`src/rtl/mips_debug_pkg.sv`:
```
// Shared types and constants for the debug step controller.
// Build option: DEBUG_CYCLE_COUNT_EN appends a cycle counter to every report.
package mips_debug_pkg;

  typedef enum logic [2:0] {
    ST_IDLE,
    ST_RUN,
    ST_STEP,
    ST_LATCH,
    ST_SEND,
    ST_DONE
  } state_e;

  localparam logic [7:0] CMD_RUN_DEF    = 8'h63;
  localparam logic [7:0] CMD_STEP_DEF   = 8'h73;
  localparam logic [7:0] CMD_REPORT_DEF = 8'h72;

  // Number of bytes in one report: PC only, or PC followed by the cycle counter.
  function automatic int report_bytes(input int data_width);
`ifdef DEBUG_CYCLE_COUNT_EN
    return 2 * (data_width / 8);
`else
    return data_width / 8;
`endif
  endfunction

  localparam int REPORT_BYTES = report_bytes(32);

endpackage

```
`src/rtl/debug_tx_serializer.sv`:
```
// Parallel-load byte shifter with a valid/ready handshake toward the UART
// transmitter. Sends MSB first; o_done pulses on the accept of the last byte.
module debug_tx_serializer #(
  parameter int NBYTES = 4
) (
  input  logic                  i_clock,
  input  logic                  i_reset,
  input  logic                  i_load,
  input  logic [NBYTES*8-1:0]   i_load_data,
  input  logic                  i_tx_ready,
  output logic [7:0]            o_tx_data,
  output logic                  o_tx_valid,
  output logic                  o_done
);

  localparam int IW = (NBYTES > 1) ? $clog2(NBYTES) : 1;

  logic [NBYTES*8-1:0] shift_q, shift_d;
  logic [IW-1:0]       idx_q, idx_d;
  logic                valid_q, valid_d;

  // Next-state for the shifter: load, hold under back-pressure, or advance on accept.
  always_comb begin
    shift_d = shift_q;
    idx_d   = idx_q;
    valid_d = valid_q;
    o_done  = 1'b0;
    if (i_load) begin
      shift_d = i_load_data;
      idx_d   = IW'(NBYTES - 1);
      valid_d = 1'b1;
    end else if (valid_q && i_tx_ready) begin
      if (idx_q == '0) begin
        // Last byte taken: clear everything so no stale byte lingers.
        shift_d = '0;
        valid_d = 1'b0;
        o_done  = 1'b1;
      end else begin
        shift_d = shift_q << 8;
        idx_d   = idx_q - 1'b1;
      end
    end
  end

  // Shifter registers with synchronous reset.
  always_ff @(posedge i_clock) begin
    if (i_reset) begin
      shift_q <= '0;
      idx_q   <= '0;
      valid_q <= 1'b0;
    end else begin
      shift_q <= shift_d;
      idx_q   <= idx_d;
      valid_q <= valid_d;
    end
  end

  assign o_tx_data  = shift_q[NBYTES*8-1 -: 8];
  assign o_tx_valid = valid_q;

endmodule

```
`src/rtl/debug_step_ctrl.sv`:
```
// Debug-side run/step controller between the UART and the core.
// Build option: DEBUG_CYCLE_COUNT_EN adds a stepped-cycle counter to reports.
//
// state | meaning
// IDLE  | waiting for a command byte
// RUN   | free-running, o_step held high until halt is seen
// STEP  | single advance cycle in progress
// LATCH | capture PC (and counter) into the serializer
// SEND  | report bytes going out to the transmitter
// DONE  | core halted; only report requests are honoured
module debug_step_ctrl
  import mips_debug_pkg::*;
#(
  parameter int         DATA_WIDTH = 32,
  parameter logic [7:0] CMD_RUN    = CMD_RUN_DEF,
  parameter logic [7:0] CMD_STEP   = CMD_STEP_DEF,
  parameter logic [7:0] CMD_REPORT = CMD_REPORT_DEF
) (
  input  logic                  i_clock,
  input  logic                  i_reset,
  input  logic [7:0]            i_rx_data,
  input  logic                  i_rx_valid,
  input  logic                  i_haltsignal,
  input  logic [DATA_WIDTH-1:0] i_pc,
  input  logic                  i_tx_ready,
  output logic                  o_start,
  output logic                  o_step,
  output logic [7:0]            o_tx_data,
  output logic                  o_tx_valid,
  output logic                  o_busy
);

  localparam int NBYTES = report_bytes(DATA_WIDTH);

  state_e state_q, state_d;
  logic   start_q, start_d;
  logic   step_q, step_d;
  logic   load;
  logic   tx_done;
  logic [NBYTES*8-1:0] load_data;

`ifdef DEBUG_CYCLE_COUNT_EN
  logic [DATA_WIDTH-1:0] cnt_q, cnt_d;

  // Count cycles in which the pipeline actually advanced.
  always_comb begin
    cnt_d = cnt_q;
    if (step_q && !i_haltsignal) cnt_d = cnt_q + 1'b1;
  end

  // Counter register.
  always_ff @(posedge i_clock) begin
    if (i_reset) cnt_q <= '0;
    else         cnt_q <= cnt_d;
  end

  assign load_data = {i_pc, cnt_q};
`else
  assign load_data = i_pc;
`endif

  // Command decode and sequencing; commands arriving outside IDLE/DONE are dropped.
  always_comb begin
    state_d = state_q;
    start_d = start_q;
    step_d  = step_q;
    load    = 1'b0;
    case (state_q)
      ST_IDLE: begin
        if (i_rx_valid) begin
          if (i_rx_data == CMD_RUN) begin
            start_d = 1'b1;
            step_d  = 1'b1;
            state_d = ST_RUN;
          end else if (i_rx_data == CMD_STEP) begin
            // A halted core cannot advance, so a step just reports.
            if (i_haltsignal) begin
              state_d = ST_LATCH;
            end else begin
              start_d = 1'b1;
              step_d  = 1'b1;
              state_d = ST_STEP;
            end
          end else if (i_rx_data == CMD_REPORT) begin
            state_d = ST_LATCH;
          end
        end
      end
      ST_RUN: begin
        if (i_haltsignal) begin
          step_d  = 1'b0;
          state_d = ST_LATCH;
        end
      end
      ST_STEP: begin
        step_d  = 1'b0;
        state_d = ST_LATCH;
      end
      ST_LATCH: begin
        load    = 1'b1;
        state_d = ST_SEND;
      end
      ST_SEND: begin
        if (tx_done) state_d = i_haltsignal ? ST_DONE : ST_IDLE;
      end
      ST_DONE: begin
        if (i_rx_valid && i_rx_data == CMD_REPORT) state_d = ST_LATCH;
      end
      default: state_d = ST_IDLE;
    endcase
  end

  // FSM and enable registers.
  always_ff @(posedge i_clock) begin
    if (i_reset) begin
      state_q <= ST_IDLE;
      start_q <= 1'b0;
      step_q  <= 1'b0;
    end else begin
      state_q <= state_d;
      start_q <= start_d;
      step_q  <= step_d;
    end
  end

  debug_tx_serializer #(.NBYTES(NBYTES)) u_ser (
    .i_clock     (i_clock),
    .i_reset     (i_reset),
    .i_load      (load),
    .i_load_data (load_data),
    .i_tx_ready  (i_tx_ready),
    .o_tx_data   (o_tx_data),
    .o_tx_valid  (o_tx_valid),
    .o_done      (tx_done)
  );

  assign o_start = start_q;
  assign o_step  = step_q;
  assign o_busy  = (state_q != ST_IDLE) && (state_q != ST_DONE);

endmodule

```
`config.mk`:
```
export PLATFORM = asap7
export DESIGN_NAME = debug_step_ctrl
export DESIGN_NICKNAME = d
export VERILOG_FILES = /design/src/rtl/mips_debug_pkg.sv /design/src/rtl/debug_tx_serializer.sv /design/src/rtl/debug_step_ctrl.sv
export SDC_FILE = /design/constraint.sdc
export NUM_CORES = 1
export LEC_CHECK = 0
export BUFFER_PORTS_ARGS = -buffer_cell BUFx2_ASAP7_75t_R
export CORE_UTILIZATION = 53
export CORNER = WC
export CTS_CLUSTER_DIAMETER = 25
export DETAILED_ROUTE_END_ITERATION = 12
export MAX_ROUTING_LAYER = M5
export PLACE_DENSITY = 0.8
export SETUP_SLACK_MARGIN = 5.0
export SYNTH_ARGS = -nofsm -noshare
export SYNTH_HDL_FRONTEND = slang
export SYNTH_SLANG_ARGS = --single-unit
```
`constraint.sdc`:
```
# times in ps, capacitances in fF
create_clock -name i_clock -period 1050 [get_ports i_clock]
set_clock_uncertainty 15 [all_clocks]
set_input_delay 157.5 -clock i_clock [delete_from_list [all_inputs] [get_ports i_clock]]
set_output_delay 157.5 -clock i_clock [all_outputs]
set_load 1 [all_outputs]
```
`asap7_excerpts/config.mk`:
```
# From asap7/config.mk (excerpt)
# The design's config.mk overrides what is set with ?=.
export DONT_USE_CELLS          = *x1p*_ASAP7* *xp*_ASAP7*
export DONT_USE_CELLS          += SDF* ICG*
export IO_PLACER_H             ?= M4
export IO_PLACER_V             ?= M5
export PLACE_DENSITY ?= 0.60
export MIN_ROUTING_LAYER       ?= M2
export MIN_CLK_ROUTING_LAYER   ?= M4
export MAX_ROUTING_LAYER       ?= M7
```
`asap7_excerpts/tech.lef`:
```
# From asap7/lef/asap7_tech_1x_201209.lef (excerpt)
LAYER M2
  TYPE ROUTING ;
  DIRECTION HORIZONTAL ;
  WIDTH 0.018 ;
  PITCH 0.045 0.036 ;
END M2
LAYER M3
  TYPE ROUTING ;
  DIRECTION VERTICAL ;
  PITCH 0.036 ;
  WIDTH 0.018 ;
END M3
LAYER M4
  TYPE ROUTING ;
  DIRECTION HORIZONTAL ;
  PITCH 0.048 ;
  WIDTH 0.024 ;
END M4
LAYER M5
  TYPE ROUTING ;
  DIRECTION VERTICAL ;
  PITCH 0.048 ;
  WIDTH 0.024 ;
END M5
LAYER M6
  TYPE ROUTING ;
  DIRECTION HORIZONTAL ;
  PITCH 0.064 ;
  WIDTH 0.032 ;
END M6
LAYER M7
  TYPE ROUTING ;
  DIRECTION VERTICAL ;
  PITCH 0.064 ;
  WIDTH 0.032 ;
  TYPE ROUTING ;
  DIRECTION VERTICAL ;
END M7
# From asap7/lef/asap7sc7p5t_28_R_1x_220121a.lef (excerpt)
SITE asap7sc7p5t
  CLASS CORE ;
  SIZE 0.054 BY 0.270 ;
END asap7sc7p5t
```
`asap7_excerpts/setRC.tcl`:
```
# From asap7/setRC.tcl (excerpt)
# kohm/um and fF/um, for estimates until the routed wires are extracted.
set_layer_rc -layer M2 -resistance 4.62311E-02 -capacitance 1.84542E-01
set_layer_rc -layer M3 -resistance 3.63251E-02 -capacitance 1.53955E-01
set_layer_rc -layer M4 -resistance 2.03083E-02 -capacitance 1.89434E-01
set_layer_rc -layer M5 -resistance 1.93005E-02 -capacitance 1.71593E-01
set_layer_rc -layer M6 -resistance 1.18619E-02 -capacitance 1.76146E-01
set_layer_rc -layer M7 -resistance 1.25311E-02 -capacitance 1.47030E-01
set_wire_rc -signal -resistance 3.23151E-02 -capacitance 1.73323E-01
set_wire_rc -clock -resistance 5.13971E-02 -capacitance 1.44549E-01
```
`asap7_excerpts/cells.lib`:
```
/* Parts of the Liberty data used for synthesis and timing (excerpt, values as in the source). It
   holds, for a selection of cell families, the type with the most total area after synthesis of run
   1. Some cells of the worst setup path after layout of run 1 are included. Delay tables are given
   for some arcs of that path, cut to the rows and columns near its slews and loads. Further tables
   are examples, with their first few index points only. All files have the units and conditions of
   the first. Everything else is left out. */
/* asap7/lib/NLDM/asap7sc7p5t_INVBUF_RVT_SS_nldm_220122.lib.gz */
library (asap7sc7p5t_INVBUF_RVT_SS_nldm_211120) {
  delay_model : table_lookup;
  capacitive_load_unit (1,ff);
  leakage_power_unit : "1pW";
  time_unit : "1ps";
  voltage_unit : "1V";
  nom_temperature : 100;
  nom_voltage : 0.63;
  operating_conditions (PVT_0P63V_100C) {
    process : 1;
    temperature : 100;
    voltage : 0.63;
  }
  lu_table_template (delay_template_7x7_x1) {
    variable_1 : input_net_transition;
    variable_2 : total_output_net_capacitance;
  }
  cell (INVx1_ASAP7_75t_R) {
    area : 0.04374;
    leakage_power () {
      value : 707.158;
    }
    pin (Y) {
      direction : output;
      function : "!A";
    }
    pin (A) {
      direction : input;
      capacitance : 0.578766;
    }
  }
  cell (INVx2_ASAP7_75t_R) {
    area : 0.05832;
    pin (Y) {
      direction : output;
      function : "!A";
      timing () {
        related_pin : "A";
        timing_sense : negative_unate;
        timing_type : combinational;
        cell_fall (delay_template_7x7_x1) {
          index_1 ("80, 160, 320");
          index_2 ("1.44, 2.88");
          values ( \
            "23.0666, 31.2309", \
            "31.041, 42.288", \
            "41.5641, 57.5085" \
          );
        }
      }
    }
    pin (A) {
      direction : input;
      capacitance : 1.10936;
    }
  }
}
/* asap7/lib/NLDM/asap7sc7p5t_OA_RVT_SS_nldm_211120.lib.gz */
library (asap7sc7p5t_OA_RVT_SS_nldm_211120) {
  cell (OA222x2_ASAP7_75t_R) {
    area : 0.17496;
    leakage_power () {
      value : 2877.25;
    }
    pin (Y) {
      direction : output;
      function : "(A1 * B1 * C1) + (A1 * B1 * C2) + (A1 * B2 * C1) + (A1 * B2 * C2) + (A2 * B1 * C1) + (A2 * B1 * C2) + (A2 * B2 * C1) + (A2 * B2 * C2)";
    }
    pin (A1) {
      direction : input;
      capacitance : 0.547698;
    }
    pin (A2) {
      direction : input;
      capacitance : 0.503609;
    }
    pin (B1) {
      direction : input;
      capacitance : 0.502966;
    }
    pin (B2) {
      direction : input;
      capacitance : 0.459645;
    }
    pin (C1) {
      direction : input;
      capacitance : 0.506426;
    }
    pin (C2) {
      direction : input;
      capacitance : 0.476348;
    }
  }
}
/* asap7/lib/NLDM/asap7sc7p5t_SEQ_RVT_SS_nldm_220123.lib */
library (asap7sc7p5t_SEQ_RVT_SS_nldm_220123) {
  lu_table_template (delay_template_7x7) {
    variable_1 : input_net_transition;
    variable_2 : total_output_net_capacitance;
  }
  power_lut_template (passive_power_template_7x1) {
    variable_1 : input_transition_time;
  }
  cell (DFFHQNx1_ASAP7_75t_R) {
    area : 0.2916;
    leakage_power () {
      value : 3148.24;
    }
    pin (QN) {
      direction : output;
      function : "IQN";
      timing () {
        related_pin : "CLK";
        timing_sense : non_unate;
        timing_type : rising_edge;
        cell_rise (delay_template_7x7) {
          index_1 ("40, 80, 160");
          index_2 ("5.76, 11.52, 23.04");
          values ( \
            "122.435, 160.434, 234.392", \
            "132.8, 170.79, 244.732", \
            "147.51, 185.513, 259.439" \
          );
        }
      }
    }
    pin (CLK) {
      direction : input;
      capacitance : 0.446638;
      internal_power () {
        when : "(!D * !QN)";
        fall_power (passive_power_template_7x1) {
          index_1 ("5, 10");
          values ( \
            "0.451302, 0.449199" \
          );
        }
      }
    }
    pin (D) {
      direction : input;
      capacitance : 0.524726;
    }
    ff (IQN,IQNN) {
      clocked_on : "CLK";
      next_state : "!D";
    }
  }
}
/* asap7/lib/NLDM/asap7sc7p5t_SIMPLE_RVT_SS_nldm_211120.lib.gz */
library (asap7sc7p5t_SIMPLE_RVT_SS_nldm_211120) {
  lu_table_template (delay_template_7x7_x1) {
    variable_1 : input_net_transition;
    variable_2 : total_output_net_capacitance;
  }
  cell (NOR2x1_ASAP7_75t_R) {
    area : 0.08748;
    pin (Y) {
      direction : output;
      function : "(!A * !B)";
      timing () {
        related_pin : "B";
        timing_sense : negative_unate;
        timing_type : combinational;
        cell_fall (delay_template_7x7_x1) {
          index_1 ("20, 40");
          index_2 ("0.72, 1.44");
          values ( \
            "15.4593, 19.281", \
            "20.5977, 25.8017" \
          );
        }
      }
    }
    pin (A) {
      direction : input;
      capacitance : 0.940205;
    }
    pin (B) {
      direction : input;
      capacitance : 0.955654;
    }
  }
  cell (OR3x1_ASAP7_75t_R) {
    area : 0.08748;
    pin (Y) {
      direction : output;
      function : "(A) + (B) + (C)";
      timing () {
        related_pin : "A";
        timing_sense : positive_unate;
        timing_type : combinational;
        cell_fall (delay_template_7x7_x1) {
          index_1 ("20, 40, 80");
          index_2 ("0.72, 1.44");
          values ( \
            "43.2267, 48.7517", \
            "48.7704, 54.2611", \
            "58.1873, 64.1409" \
          );
        }
      }
    }
    pin (A) {
      direction : input;
      capacitance : 0.549179;
    }
    pin (B) {
      direction : input;
      capacitance : 0.510903;
    }
    pin (C) {
      direction : input;
      capacitance : 0.511424;
    }
  }
}
```
# Word level (Yosys, flattened, before mapping)
# Index checks and enable logic that the tools add are counted.
[totals]
ff_bits = 40
elab_cells = 69
[classes]
add_sub_neg = 1
eq_ne = 18
muxes = 29
reduce_logical = 15
[op_table]
columns = ["cell", "n"]
rows = [
  ["2-to-1 mux 32 bit", 3],
  ["equality test 8 x 7 -> 1 bit, second input constant", 3],
  ["2-to-1 mux 3 bit", 8],
  ["one-hot mux 3 bit (6 select lines)", 1],
  ["2-to-1 mux 1 bit", 13],
  ["!= test 2 bit, second input constant", 5],
  ["AND reduction 5 bit", 2],
  ["!= test 3 bit, second input constant", 3],
  ["equality test 3 x 2 -> 1 bit, second input constant", 2],
  ["equality test 3 bit, second input constant", 2],
  ["2-to-1 mux 2 bit", 3],
  ["nonzero test 2 bit", 3],
  ["nonzero test 3 bit", 2],
  ["!= test 4 bit, second input constant", 1],
  ["AND reduction 2 bit", 2],
  ["AND reduction 4 bit", 1],
  ["equality test 3 x 1 -> 1 bit, second input constant", 1],
  ["logical AND 1 bit", 3],
  ["logical NOT 3 bit", 1],
  ["one-hot mux 1 bit (3 select lines)", 1],
  ["logical NOT 2 bit", 1],
  ["!= test 2 x 1 -> 1 bit, second input constant", 1],
  ["subtractor 2 x 1 -> 2 bit, second input constant", 1],
]

# Longest topological paths before layout
# Gate-level depths: netlist of run 1.
[logic_depth]
word_depth = 6
ltp_mapped = 8
ltp_nobuf = 5

# Modules after synthesis
# A second synthesis of run 1 with hierarchy kept.
[hier_totals]
hier_cells = 297
area_unflattened_um2 = 37.966
[by_module_without_submodules]
columns = ["mod", "n_inst", "cells_each", "area_each_um2", "seq_area_each_um2"]
rows = [
  ["debug_tx_serializer", 1, 234, 31.303, 10.206],
  ["debug_step_ctrl", 1, 63, 6.663, 1.458],
]

# Worst setup path after synthesis of run 1
# OpenSTA, ideal clock, no wires.
[synth_timing]
path_kind = "in2reg"
from = "input i_rx_data[2]"
to = "register state_q[0]"
setup_time_ps = 7.9
arrival_time_ps = 443.4
required_time_ps = 1027.1
slack_ps = 583.7
path_stages = 6
n_path_buf = 1
path_cell_list = "OR2x2 > OR5x1 > AO21x1 > AO211x2 > OA211x2 > BUFx6f"
[synth_via]
elab_chain_len = 5
elab_cells_between_ends = 11
classes_between = "eq/ne (5); mux (4); reduce/logical (2)"
[synth_rtl]
columns = ["element", "line", "source"]
rows = [
  ["start: declaration", "debug_step_ctrl.sv:21", "input logic [7:0] i_rx_data,"],
  ["equality test 8 x 7 -> 1 bit", "debug_step_ctrl.sv:75", "end else if (i_rx_data == CMD_STEP) begin"],
  ["2-to-1 mux 3 bit", "debug_step_ctrl.sv:75", ""],
  ["2-to-1 mux 3 bit", "debug_step_ctrl.sv:71", "if (i_rx_data == CMD_RUN) begin"],
  ["2-to-1 mux 3 bit", "debug_step_ctrl.sv:70", "if (i_rx_valid) begin"],
  ["one-hot mux 3 bit (6 select lines)", "debug_step_ctrl.sv:68", "case (state_q)"],
  ["end signal: assignment", "debug_step_ctrl.sv:120", "state_q <= state_d;"],
  ["end: declaration", "debug_step_ctrl.sv:35", "state_e state_q, state_d;"],
]
# Parallel ways exist; a longest one is shown, timed or not. The select of a mux whose other input is x is not followed.
# A chain may end at the register's enable or synchronous reset.

# Worst setup path after layout of run 1
[layout_timing]
from = "register state_q[2]"
to = "register u_ser.shift_q[13]"
[layout_via]
elab_chain_len = 3
elab_cells_between_ends = 4
classes_between = "eq/ne (1); mux (2); reduce/logical (1)"
[layout_rtl]
columns = ["element", "line", "source"]
rows = [
  ["equality test 3 x 2 -> 1 bit *", "debug_step_ctrl.sv:68", ""],
  ["2-to-1 mux 1 bit *", "debug_step_ctrl.sv:68", ""],
  ["2-to-1 mux 32 bit / nonzero test 2 bit (equally long branches)", "--", ""],
  ["end signal: assignment", "debug_tx_serializer.sv:52", "shift_q <= shift_d;"],
  ["end: declaration", "debug_tx_serializer.sv:18", "logic [NBYTES*8-1:0] shift_q, shift_d;"],
]
# Every way passes the cells marked *; elsewhere a longest branch is shown, timed or not.

# Cells and area after synthesis of run 1, for the excerpt's cell types
[synth_cells_by_type]
columns = ["cell", "n", "total_area_um2"]
rows = [
  ["DFFHQNx1", 40, 11.664],
  ["OA222x2", 24, 4.199],
  ["INVx1", 51, 2.231],
  ["NOR2x1", 25, 2.187],
  ["OR3x1", 6, 0.525],
  ["INVx2", 2, 0.117],
  ["types not in the excerpt (24)", 89, 9.360],
  ["total", 237, 30.283],
]

# Slew, load and delay along the final worst setup path of run 1
# Loads are pin plus wire capacitance. Wire resistance can move a delay away from a plain table lookup.
[layout_path_start]
path_kind = "reg2reg"
launch_clock_arrival_ps = 81.4
[layout_arcs]
columns = ["cell", "arc", "edges", "input_wire_delay_ps", "input_slew_ps", "fanout", "output_load_fF", "cell_delay_ps"]
rows = [
  ["DFFHQNx1", "CLK to QN", "rise to rise", 0.0, 60.0, 9, 6.93, 135.1],
  ["INVx2", "A to Y", "rise to fall", 0.6, 116.6, 4, 2.21, 31.7],
  ["OR3x1", "A to Y", "fall to fall", 0.2, 36.2, 1, 0.57, 46.5],
  ["BUFx2", "A to Y", "fall to fall", 0.0, 18.8, 35, 28.06, 96.7],
  ["NAND2x2", "A to Y", "fall to rise", 2.7, 158.8, 32, 23.48, 141.2],
  ["OA222x2", "B1 to Y", "rise to rise", 8.3, 205.4, 1, 1.05, 85.5],
  ["NOR2x1", "B to Y", "rise to fall", 0.1, 27.7, 1, 0.60, 16.7],
]
[layout_path_end]
arrival_time_ps = 646.7
required_time_ps = 1110.1
slack_ps = 463.4

==> out/metrics.csv, run 1 <==
stage,metric,value,unit
timing,fin_crit_sh,55.9,%
clock_network,cts_resized,0,
clock_network,cts_buffers,5,
clock_network,cts-root-buf,BUFx2,
yosys,synthAdderAreaFrac,0,%
yosys,synth_top_cell_by_area,DFFHQNx1,
critical_path,reg2reg_depth,6,
global_route,grt_max_degree,36,
yosys,yosys.area_share.simple,18.4,%
global_route,grt_usage,8.96,%
floorplanning,die_h,9.56,um
critical_path,cp_slowest_stage_delay,141,ps
global_route,grt_pass1_wl,799,um
critical_path,r2r_slack,463,ps
yosys,synth_compound_area_share,27.2,%
yosys,synth_xor_area_share,0.578,%
clock_network,cts-root-to-sink-buffers,2,
timing,rsz0062_at_grt,false,
timing,fmax,1700,MHz
min_path,holdPathEnd,o_start,
final_layout,layout.nets,322,
min_path,hp-start,o_start,
clock_network,clock_latency,82,ps
timing,finalSetupViolCount,0,
critical_path,reg2reg_to,u_ser.shift_q[13],
final_layout,area_growth_syn_to_layout,13.8,%
timing,min_period,587,ps
pwr,leakagePower,447,nW
critical_path,worstPathCellList,INVx2 -> OR3x1 -> BUFx2 -> NAND2x2 -> OA222x2 -> NOR2x1,
timing,drv_slew,0,
final_layout,n_fill_cell,306,
routing,wire_per_inst,1.51,um
place,numPortBuffers,56,
timing,setup_slack,463,ps
floorplanning,core,54.7,um2
critical_path,reg2reg_from,state_q[2],
timing,tightest_slew,236,ps
yosys,synth_seq_area_share,38.5,%
routing,vias,2079,
critical_path,critical_path_class,register to register,
yosys,syn_area,30.3,um2
clock_network,cts.clk_slew.worst_paths,60,ps
min_path,holdPathStages,1,
critical_path,slowest_stage,NAND2x2,
yosys,synth_area_leaders,"DFFHQNx1 39%, OA222x2 14%, INVx1 7.4%",
pwr,totalPowerFinal,0.0598,mW
routing,viasPerCell,6.26,
routing,ant_nets,0,
critical_path,worst_ep_arrival_time,647,ps
timing,finalSetupTns,0,ps
clock_network,clkSinkCount,40,
place,post-place-ws,483,ps
global_route,grt_overflow,0,
yosys,yosysWarnings,1,
yosys,yosys.area.top_type_share,38.5,%
yosys,syn_inst,237,
floorplanning,rows,27,
routing,finalWirelength,500,um
place,hpwl,369,um
routing,drtIter0Drc,65,
final_layout,layout-drive-gt1-share,43.9,%
timing,finalHoldViolCount,0,
yosys,synth.distinct_cells,30,
routing,drc,0,
critical_path,cp.required,1110,ps
clock_network,hold_buffers,0,
min_path,min_path_type,register to register,
global_route,grt_pass1_vias,1959,
critical_path,end_kind,register,
floorplanning,pin_count,57,
floorplanning,dieWidth,9.56,um
yosys,syn_nets,282,
timing,relSlewSlack,26.3,%
routing,drtPass1Iterations,2,
clock_network,htreeDepth,2,
final_layout,fin_util,63.0,%
critical_path,cp_top_family,simple AND/OR/NAND/NOR gates,
floorplanning,initial_core_util,55.3,%
critical_path,crit_buf_inv,2,
critical_path,crit_fanout,35,
final_layout,n_antenna_cell,0,
clock_network,cts_setup_buffers,0,
floorplanning,fp.dieArea,91.4,um2
yosys,ys_seq_elements,40,
job,cap_violations,0,
pwr,p_per_area,1740,mW/mm2
critical_path,crit_path_start_kind,register,
yosys,synth_comb_area_leader,compound AO/OA/AOI/OAI gates,
clock_network,cts_tree,done,
run_status,status,"complete, no violations",
yosys,synth_area_per_cell,0.128,um2
pwr,vdd_drop_max,0.000477,V
place,routabilityCongestion,0.506,
## sequential cells by signal, summed over array words and instances (netlist names)
register,count
o_step,1
u_ser.idx_q,2
u_ser.shift_q,32
u_ser.o_tx_valid,1
o_start,1
state_q,3
## layout by cell type, fill, tap and decap left out
cell type,count
INVx1,51
DFFHQNx1,40
NAND2x2,1
OA222x2,24
AO221x2,1
OAI22x1,8
AO21x1,8
AND2x2,14
XNOR2x1,1
INVx5,1
AOI21x1,4
AND4x1,1
OAI21x1,1
NOR2x1,25
OA21x2,6
OR3x1,6
NAND3x1,1
NAND2x1,4
BUFx2,63
OR2x4,1
BUFx4f,1
OR2x2,1
OA31x2,1
INVx3,1
INVx2,2
OA211x2,3
OR5x2,1
OR5x1,1
AO211x2,1
AND3x1,5
## cell usage after synthesis (all sizes together)
cell type  number
AND2           14
AND3            5
AND4            1
AO21            8
AO211           1
AO221           1
AOI21           4
BUF            25
DFFHQN         40
INV            53
NAND2           5
NAND3           1
NOR2           25
OA21            6
OA211           3
OA222          24
OA31            1
OAI21           1
OAI22           8
OR2             2
OR3             6
OR5             2
XNOR2           1
## power breakdown
part | switching, mW | total [mW] | internal (mW)
Clock | 0.0121 | 0.0181 | 0.00604
Sequential | 0.000162 | 0.0356 | 0.0354
Combinational | 0.00280 | 0.00608 | 0.00294
Total | 0.0150 | 0.0598 | 0.0443
## logic make-up (layout without fill, tap and decap cells)
kind of cell / Yosys count / count (layout)
xor+xnor: 1 / 1
buf+inv: 78 / 119
compound gates: 57 / 57
flops: 40 / 40
simple gates: 61 / 61
## worst max path at each step
| stage | from | to | slack, ps | cells after the start |
|---|---|---|---|---|
| after global routing | state_q[2] | u_ser.shift_q[8] | 443 | 6 |
| final | state_q[2] | u_ser.shift_q[13] | 463 | 6 |
| after global placement | state_q[2] | u_ser.shift_q[13] | 487 | 6 |
| after CTS | state_q[2] | u_ser.shift_q[11] | 473 | 6 |
| after floorplan | i_rx_data[2] | state_q[0] | 584 | 6 |
| after detailed placement | state_q[2] | u_ser.shift_q[29] | 483 | 6 |
## stage by stage
| step | cells | instance area, um2 | hold WS (ps) |
|---|---|---|---|
| after floorplan | 237 | 30.3 | 61.6 |
| after global placement | 324 | 33.8 | 65.2 |
| after detailed placement | 324 | 33.8 | 64.6 |
| after CTS | 332 | 34.5 | 64.8 |
| after global routing | 332 | 34.5 | 65.5 |
| final | 332 | 34.5 | 64.2 |
## per-layer routing
layer,global-route usage [%],routed length (um)
M7,-,0
M2,16.0,215
M4,2.39,43
M6,-,0
M3,12.2,212
M5,3.31,29
## final cells by class
class                           count  area, um2  share of cell area (%)
Multi-Input combinational cell    119       14.0                    40.6
Clock buffer                        6      0.481                    1.40
Tap cell                           54       1.57                    4.57
Sequential cell                    40       11.7                    33.9
Clock inverter                      2      0.175                   0.508
Inverter                           53       2.35                    6.81
Timing Repair Buffer               58       4.23                    12.3
Note: power is estimated with default switching activity, not from simulation.
==> inputs of run 2 (changes only) <==
Clock period 1050 ps to 540 ps, I/O delays scaled along.
==> run 2 against run 1 <==
  * First-iteration DRC count increased by 3.1%
  * Worst setup slack worse by 420 ps
  * Combinational power rose by 92%
  * Clock power rose by 93%
  * Sequential share of layout area fell by 0.057 points
  * Critical path type unchanged
  * Largest power group unchanged
==> out/metrics.csv, run 2 (same netlist as run 1, synthesis figures left out) <==
stage,metric,value,unit,change
final_layout,final_common_cell,BUFx2,,
clock_network,htreeDepth,2,,unchanged
timing,fmax,2020,MHz,+18%
critical_path,reg2reg_to,u_ser.shift_q[13],,
min_path,holdPathEnd,u_ser.shift_q[21],,
place,routabilityCongestion,0.510,,+0.77%
timing,drv_slew,0,,unchanged
pwr,p_int,0.0848,mW,+91%
critical_path,r2r_slack,44,ps,-419 ps
critical_path,critical_path_class,register to register,,
clock_network,cts.clk_slew.worst_paths,64,ps,+4 ps
pwr,leakagePower,448,nW,+0.31%
place,dp.cells,325,,+0.31%
clock_network,cts_setup_buffers,0,,unchanged
timing,finalHoldViolCount,0,,unchanged
critical_path,crit_path_start_kind,register,,
clock_network,clock_latency,83,ps,about the same
global_route,grt_pass1_wl,829,um,+3.8%
routing,drc,0,,unchanged
timing,finalSetupTns,0,ps,unchanged
critical_path,crit_fanout,24,,-31%
pwr,p_per_area,3350,mW/mm2,+93%
critical_path,worst_ep_arrival_time,557,ps,-90 ps
clock_network,cts_tree,done,,
clock_network,cts_resized,0,,unchanged
floorplanning,dieWidth,9.56,um,unchanged
place,numPortBuffers,56,,unchanged
pwr,seqPwrFrac,59.7,%,+0.2 points
final_layout,top_register,u_ser.shift_q,,
timing,setup_slack,44.5,ps,-419 ps
floorplanning,die_h,9.56,um,unchanged
place,hpwl,383,um,+3.8%
pwr,pwr-share-clk,30.2,%,about the same
final_layout,layout.nets,323,,+0.31%
floorplanning,rows,27,,unchanged
timing,fin_crit_sh,91.8,%,+36 points
final_layout,layout-drive-gt1-share,44.1,%,+0.20 points
routing,drtIter0Drc,67,,+3.1%
critical_path,worstPathCellList,INVx1 -> AND3x1 -> OR3x1 -> OA222x2 -> NOR2x1,,
final_layout,n_fill_cell,330,,+7.8%
clock_network,hold_buffers,0,,unchanged
pwr,sw_frac_of_total,26.3,%,+1.2 points
run_status,status,"complete, no violations",,
final_layout,final_cell_mix,"64 x BUFx2, 51 x INVx1, 40 x DFFHQNx1, 25 x NOR2x1, 24 x OA222x2",,
critical_path,end_kind,register,,
final_layout,reg_top3,"u_ser.shift_q x32, state_q x3, u_ser.idx_q x2",,
pwr,comb_power_share,10.1,%,about the same
clock_network,cts-root-to-sink-buffers,2,,unchanged
clock_network,cts_buffers,5,,unchanged
floorplanning,pin_count,57,,unchanged
pwr,power.switching,0.0304,mW,+100%
global_route,grt_usage,9.25,%,+0.29 points
routing,wire_per_inst,1.52,um,+1.1%
final_layout,area_growth_syn_to_layout,14.0,%,
final_layout,largest_reg_flops,32,,unchanged
routing,drtPass1Iterations,4,,+2
routing,ant_nets,0,,unchanged
routing,finalWirelength,507,um,+1.4%
critical_path,reg2reg_from,state_q[1],,
min_path,hp-start,i_pc[21],,
routing,viasPerCell,6.28,,+0.32%
critical_path,crit_buf_inv,1,,-1
critical_path,cp_top_family,simple AND/OR/NAND/NOR gates,,
final_layout,fin_util,63.1,%,+0.11 points
critical_path,cp.required,601,ps,-509 ps
global_route,grt_overflow,0,,unchanged
critical_path,slowest_stage,DFFHQNx1,,
global_route,grt_pass1_vias,2001,,+2.1%
min_path,holdPathStages,4,,+3
clock_network,clkSinkCount,40,,unchanged
critical_path,reg2reg_depth,5,,-1
critical_path,cp_slowest_stage_delay,128,ps,-13 ps
timing,min_period,496,ps,-91.1 ps
place,post-place-ws,58.4,ps,-425 ps
floorplanning,initial_core_util,55.3,%,unchanged
timing,finalSetupViolCount,0,,unchanged
global_route,grt_max_degree,35,,-2.8%
clock_network,cts-root-buf,BUFx2,,
floorplanning,fp.dieArea,91.4,um2,unchanged
pwr,vdd_drop_max,0.00104,V,+120%
floorplanning,core,54.7,um2,unchanged
final_layout,n_antenna_cell,0,,unchanged
final_layout,layout.cells.non_filler,333,,+0.30%
timing,rsz0062_at_grt,false,,
min_path,min_path_type,primary input to register,,
timing,tightest_slew,235,ps,-1.34 ps
routing,vias,2092,,+0.63%
job,cap_violations,0,,unchanged
timing,relSlewSlack,26.7,%,+0.42 points
[run 2: layout make-up]
cell class	count	area, um2	share of cell area (%)
Multi-Input combinational cell	119	14.0	40.5
Sequential cell	40	11.7	33.8
Timing Repair Buffer	59	4.30	12.5
Inverter	53	2.35	6.80
Tap cell	54	1.57	4.56
Clock buffer	5	0.365	1.06
Clock inverter	3	0.277	0.803
[run 2: worst min-delay path: cells and delay by family]
kind	cells	cell delay, ps
compound gates	1	30
buf+inv	2	33
simple gates	1	12
[run 2: layer usage]
metal / GRT usage [%] / wire, um / vias up / part of all wire (%)
M1: - / - / 877 / -
M2: 16.6 / 210 / 1079 / 41
M3: 12.7 / 220 / 108 / 43
M4: 2.16 / 44 / 28 / 8.7
M5: 3.36 / 31 / 0 / 6.1
M6: - / 0 / 0 / 0
M7: - / 0 / - / 0
[run 2: power by group through the flow]
stage / Sequential (mW) / Clock, mW / Combinational (mW)
after floorplan: 0.0719 / 0 / 0.00688
final: 0.0690 / 0.0349 / 0.0117
after detailed placement: 0.0720 / 0 / 0.0117
after global placement: 0.0720 / 0 / 0.0117
after global routing: 0.0691 / 0.0379 / 0.0123
after CTS: 0.0690 / 0.0354 / 0.0118
[run 2: how the worst max path moves through the flow]
stage / start / endpoint / slack (ps) / cells after the start
after floorplan: i_rx_data[2] / state_q[0] / 150 / 6
after global placement: state_q[2] / u_ser.idx_q[0] / 64 / 5
after detailed placement: state_q[1] / u_ser.shift_q[13] / 58 / 5
after CTS: state_q[1] / u_ser.shift_q[13] / 46 / 5
after global routing: state_q[1] / u_ser.shift_q[14] / 27 / 5
final: state_q[1] / u_ser.shift_q[13] / 44 / 5
[run 2: metrics by stage]
step,cell area (um2),hold slack [ps],power [mW]
4_1_cts,34.5,24.0,0.116
3_5_place_dp,33.9,65.0,0.0837
2_1_floorplan,30.3,61.6,0.0788
3_3_place_gp,33.9,65.3,0.0837
5_1_grt,34.5,19.8,0.119
6_report,34.5,26.4,0.116
==> inputs of run 3 (changes only) <==
Settings changed: CTS_BUF_LIST set to BUFx8_ASAP7_75t_R.
==> run 3 against run 2 <==
  * Sequential power grew 0.9%
  * Final cell count is the same
  * Worst hold slack gained 25 ps
  * Largest power group unchanged
  * Sequential share of layout area shrank 0.49 points
==> out/metrics.csv, run 3 (same netlist as run 1, synthesis figures left out) <==
stage,metric,value,unit,change
final_layout,regArea,11.7,um2,unchanged
timing,finalSetupTns,0,ps,unchanged
critical_path,slowest_stage,OR3x1,,
pwr,vdd_drop_max,0.00110,V,+6.1%
critical_path,reg2reg_depth,5,,unchanged
global_route,grt_max_degree,35,,unchanged
routing,viasPerCell,6.32,,+0.67%
final_layout,n_fill_cell,322,,-2.4%
floorplanning,rows,27,,unchanged
run_status,status,"complete, no violations",,
timing,min_period,491,ps,-4.47 ps
timing,holdWs,51.0,ps,+24.7 ps
clock_network,cts_buffers,5,,unchanged
final_layout,area_growth_syn_to_layout,15.6,%,
routing,drtPass1Iterations,4,,unchanged
timing,relSlewSlack,24.4,%,-2.3 points
floorplanning,dieWidth,9.56,um,unchanged
min_path,min_path_type,primary input to register,,
critical_path,cp_slowest_stage_delay,121,ps,-7 ps
place,numPortBuffers,56,,unchanged
routing,ant_nets,0,,unchanged
routing,drc,0,,unchanged
final_layout,n_antenna_cell,0,,unchanged
place,hpwl,383,um,unchanged
global_route,grt_usage,9.37,%,+0.13 points
min_path,holdPathStages,4,,unchanged
timing,fin_crit_sh,90.9,%,-0.83 points
final_layout,reg_top3,"u_ser.shift_q x32, state_q x3, u_ser.idx_q x2",,
clock_network,cts_resized,0,,unchanged
routing,vias,2106,,+0.67%
routing,finalWirelength,513,um,+1.2%
final_layout,top_register,u_ser.shift_q,,
global_route,grt_pass1_vias,2008,,+0.35%
clock_network,cts_tree,done,,
critical_path,r2r_slack,49,ps,+4 ps
global_route,grt_overflow,0,,unchanged
clock_network,cts.clk_slew.worst_paths,25,ps,-39 ps
clock_network,hold_buffers,0,,unchanged
critical_path,startpoint,state_q[1],,
critical_path,cp.required,581,ps,-20 ps
critical_path,crit_path_start_kind,register,,
pwr,leakagePower,460,nW,+2.6%
place,place_area,33.9,um2,unchanged
critical_path,worstPathCellList,INVx1 -> AND3x1 -> OR3x1 -> OA222x2 -> NOR2x1,,
floorplanning,pin_count,57,,unchanged
final_layout,final_cell_mix,"59 x BUFx2, 51 x INVx1, 40 x DFFHQNx1, 25 x NOR2x1, 24 x OA222x2",,
floorplanning,initial_core_util,55.3,%,unchanged
final_layout,final_common_cell,BUFx2,,
pwr,p_per_area,3830,mW/mm2,+14%
clock_network,clkSinkCount,40,,unchanged
timing,rsz0062_at_grt,false,,
floorplanning,die_h,9.56,um,unchanged
clock_network,htreeDepth,2,,unchanged
critical_path,reg2reg_to,u_ser.shift_q[13],,
final_layout,layout-drive-gt1-share,44.1,%,unchanged
job,cap_violations,0,,unchanged
final_layout,final_area,35.0,um2,+1.5%
critical_path,worst_ep_arrival_time,532,ps,-24 ps
floorplanning,fp.dieArea,91.4,um2,unchanged
final_layout,layout.nets,323,,unchanged
clock_network,cts-root-buf,BUFx8,,
place,dp.cells,325,,unchanged
floorplanning,core,54.7,um2,unchanged
timing,finalHoldViolCount,0,,unchanged
final_layout,multi_input_area,14.0,um2,unchanged
timing,fmax,2040,MHz,+0.91%
critical_path,reg2reg_from,state_q[1],,
clock_network,clock_latency,68,ps,-14 ps
clock_network,cts-root-to-sink-buffers,2,,unchanged
critical_path,crit_fanout,24,,unchanged
timing,drv_slew,0,,unchanged
critical_path,end_kind,register,,
routing,drtIter0Drc,85,,+27%
min_path,hp-start,i_pc[0],,
timing,tightest_slew,242,ps,+7.46 ps
clock_network,cts_setup_buffers,0,,unchanged
place,routabilityCongestion,0.510,,unchanged
timing,finalSetupViolCount,0,,unchanged
final_layout,largest_reg_flops,32,,unchanged
critical_path,critical_path_class,register to register,,
final_layout,layout.cells.non_filler,333,,unchanged
routing,wire_per_inst,1.54,um,+1.2%
min_path,holdPathEnd,u_ser.shift_q[0],,
global_route,grt_pass1_wl,836,um,+0.84%
[run 3: power by group]
| part | internal, mW | switching, mW |
|---|---|---|
| clock network | 0.0272 | 0.0257 |
| logic | 0.00576 | 0.00563 |
| registers | 0.0693 | 0.000152 |
| total | 0.102 | 0.0315 |
[run 3: how the worst max path moves through the flow]
stage / end / depth (start not counted)
final: u_ser.shift_q[13] / 5
after global routing: u_ser.shift_q[14] / 5
after CTS: u_ser.shift_q[13] / 5
after detailed placement: u_ser.shift_q[13] / 5
after global placement: u_ser.idx_q[0] / 5
after floorplan: state_q[0] / 6
[run 3: layout make-up]
cell class / count / area share, %
timing repair buffer: 59 / 12.3
clock inverter: 3 / 0.791
sequential: 40 / 33.3
tap: 54 / 4.50
multi-input combinational: 119 / 39.9
clock buffer: 5 / 2.50
inverter: 53 / 6.70
[run 3: worst max-delay path: cells and delay by family (launching register included)]
family / cells / cell delay (ps)
buffers and inverters: 1 / 51
and+or+nand+nor: 3 / 192
DFF: 1 / 117
AOI/OAI and AO/OA: 1 / 99
[run 3: layer usage]
metal	track usage, %	routed length [um]	vias up
M7	-	0	-
M6	-	0	0
M5	3.36	31	0
M4	2.43	42	28
M3	12.8	225	109
M2	16.8	214	1093
M1	-	-	876
[run 3: per-stage QoR]
step                      power [mW]  setup WS (ps)  util (%)
final                          0.134           49.0      64.0
after floorplan               0.0788            150         -
after global routing           0.138           29.3      64.0
after detailed placement      0.0837           58.4      61.9
after global placement        0.0837           64.5      61.9
after CTS                      0.135           50.8      64.0
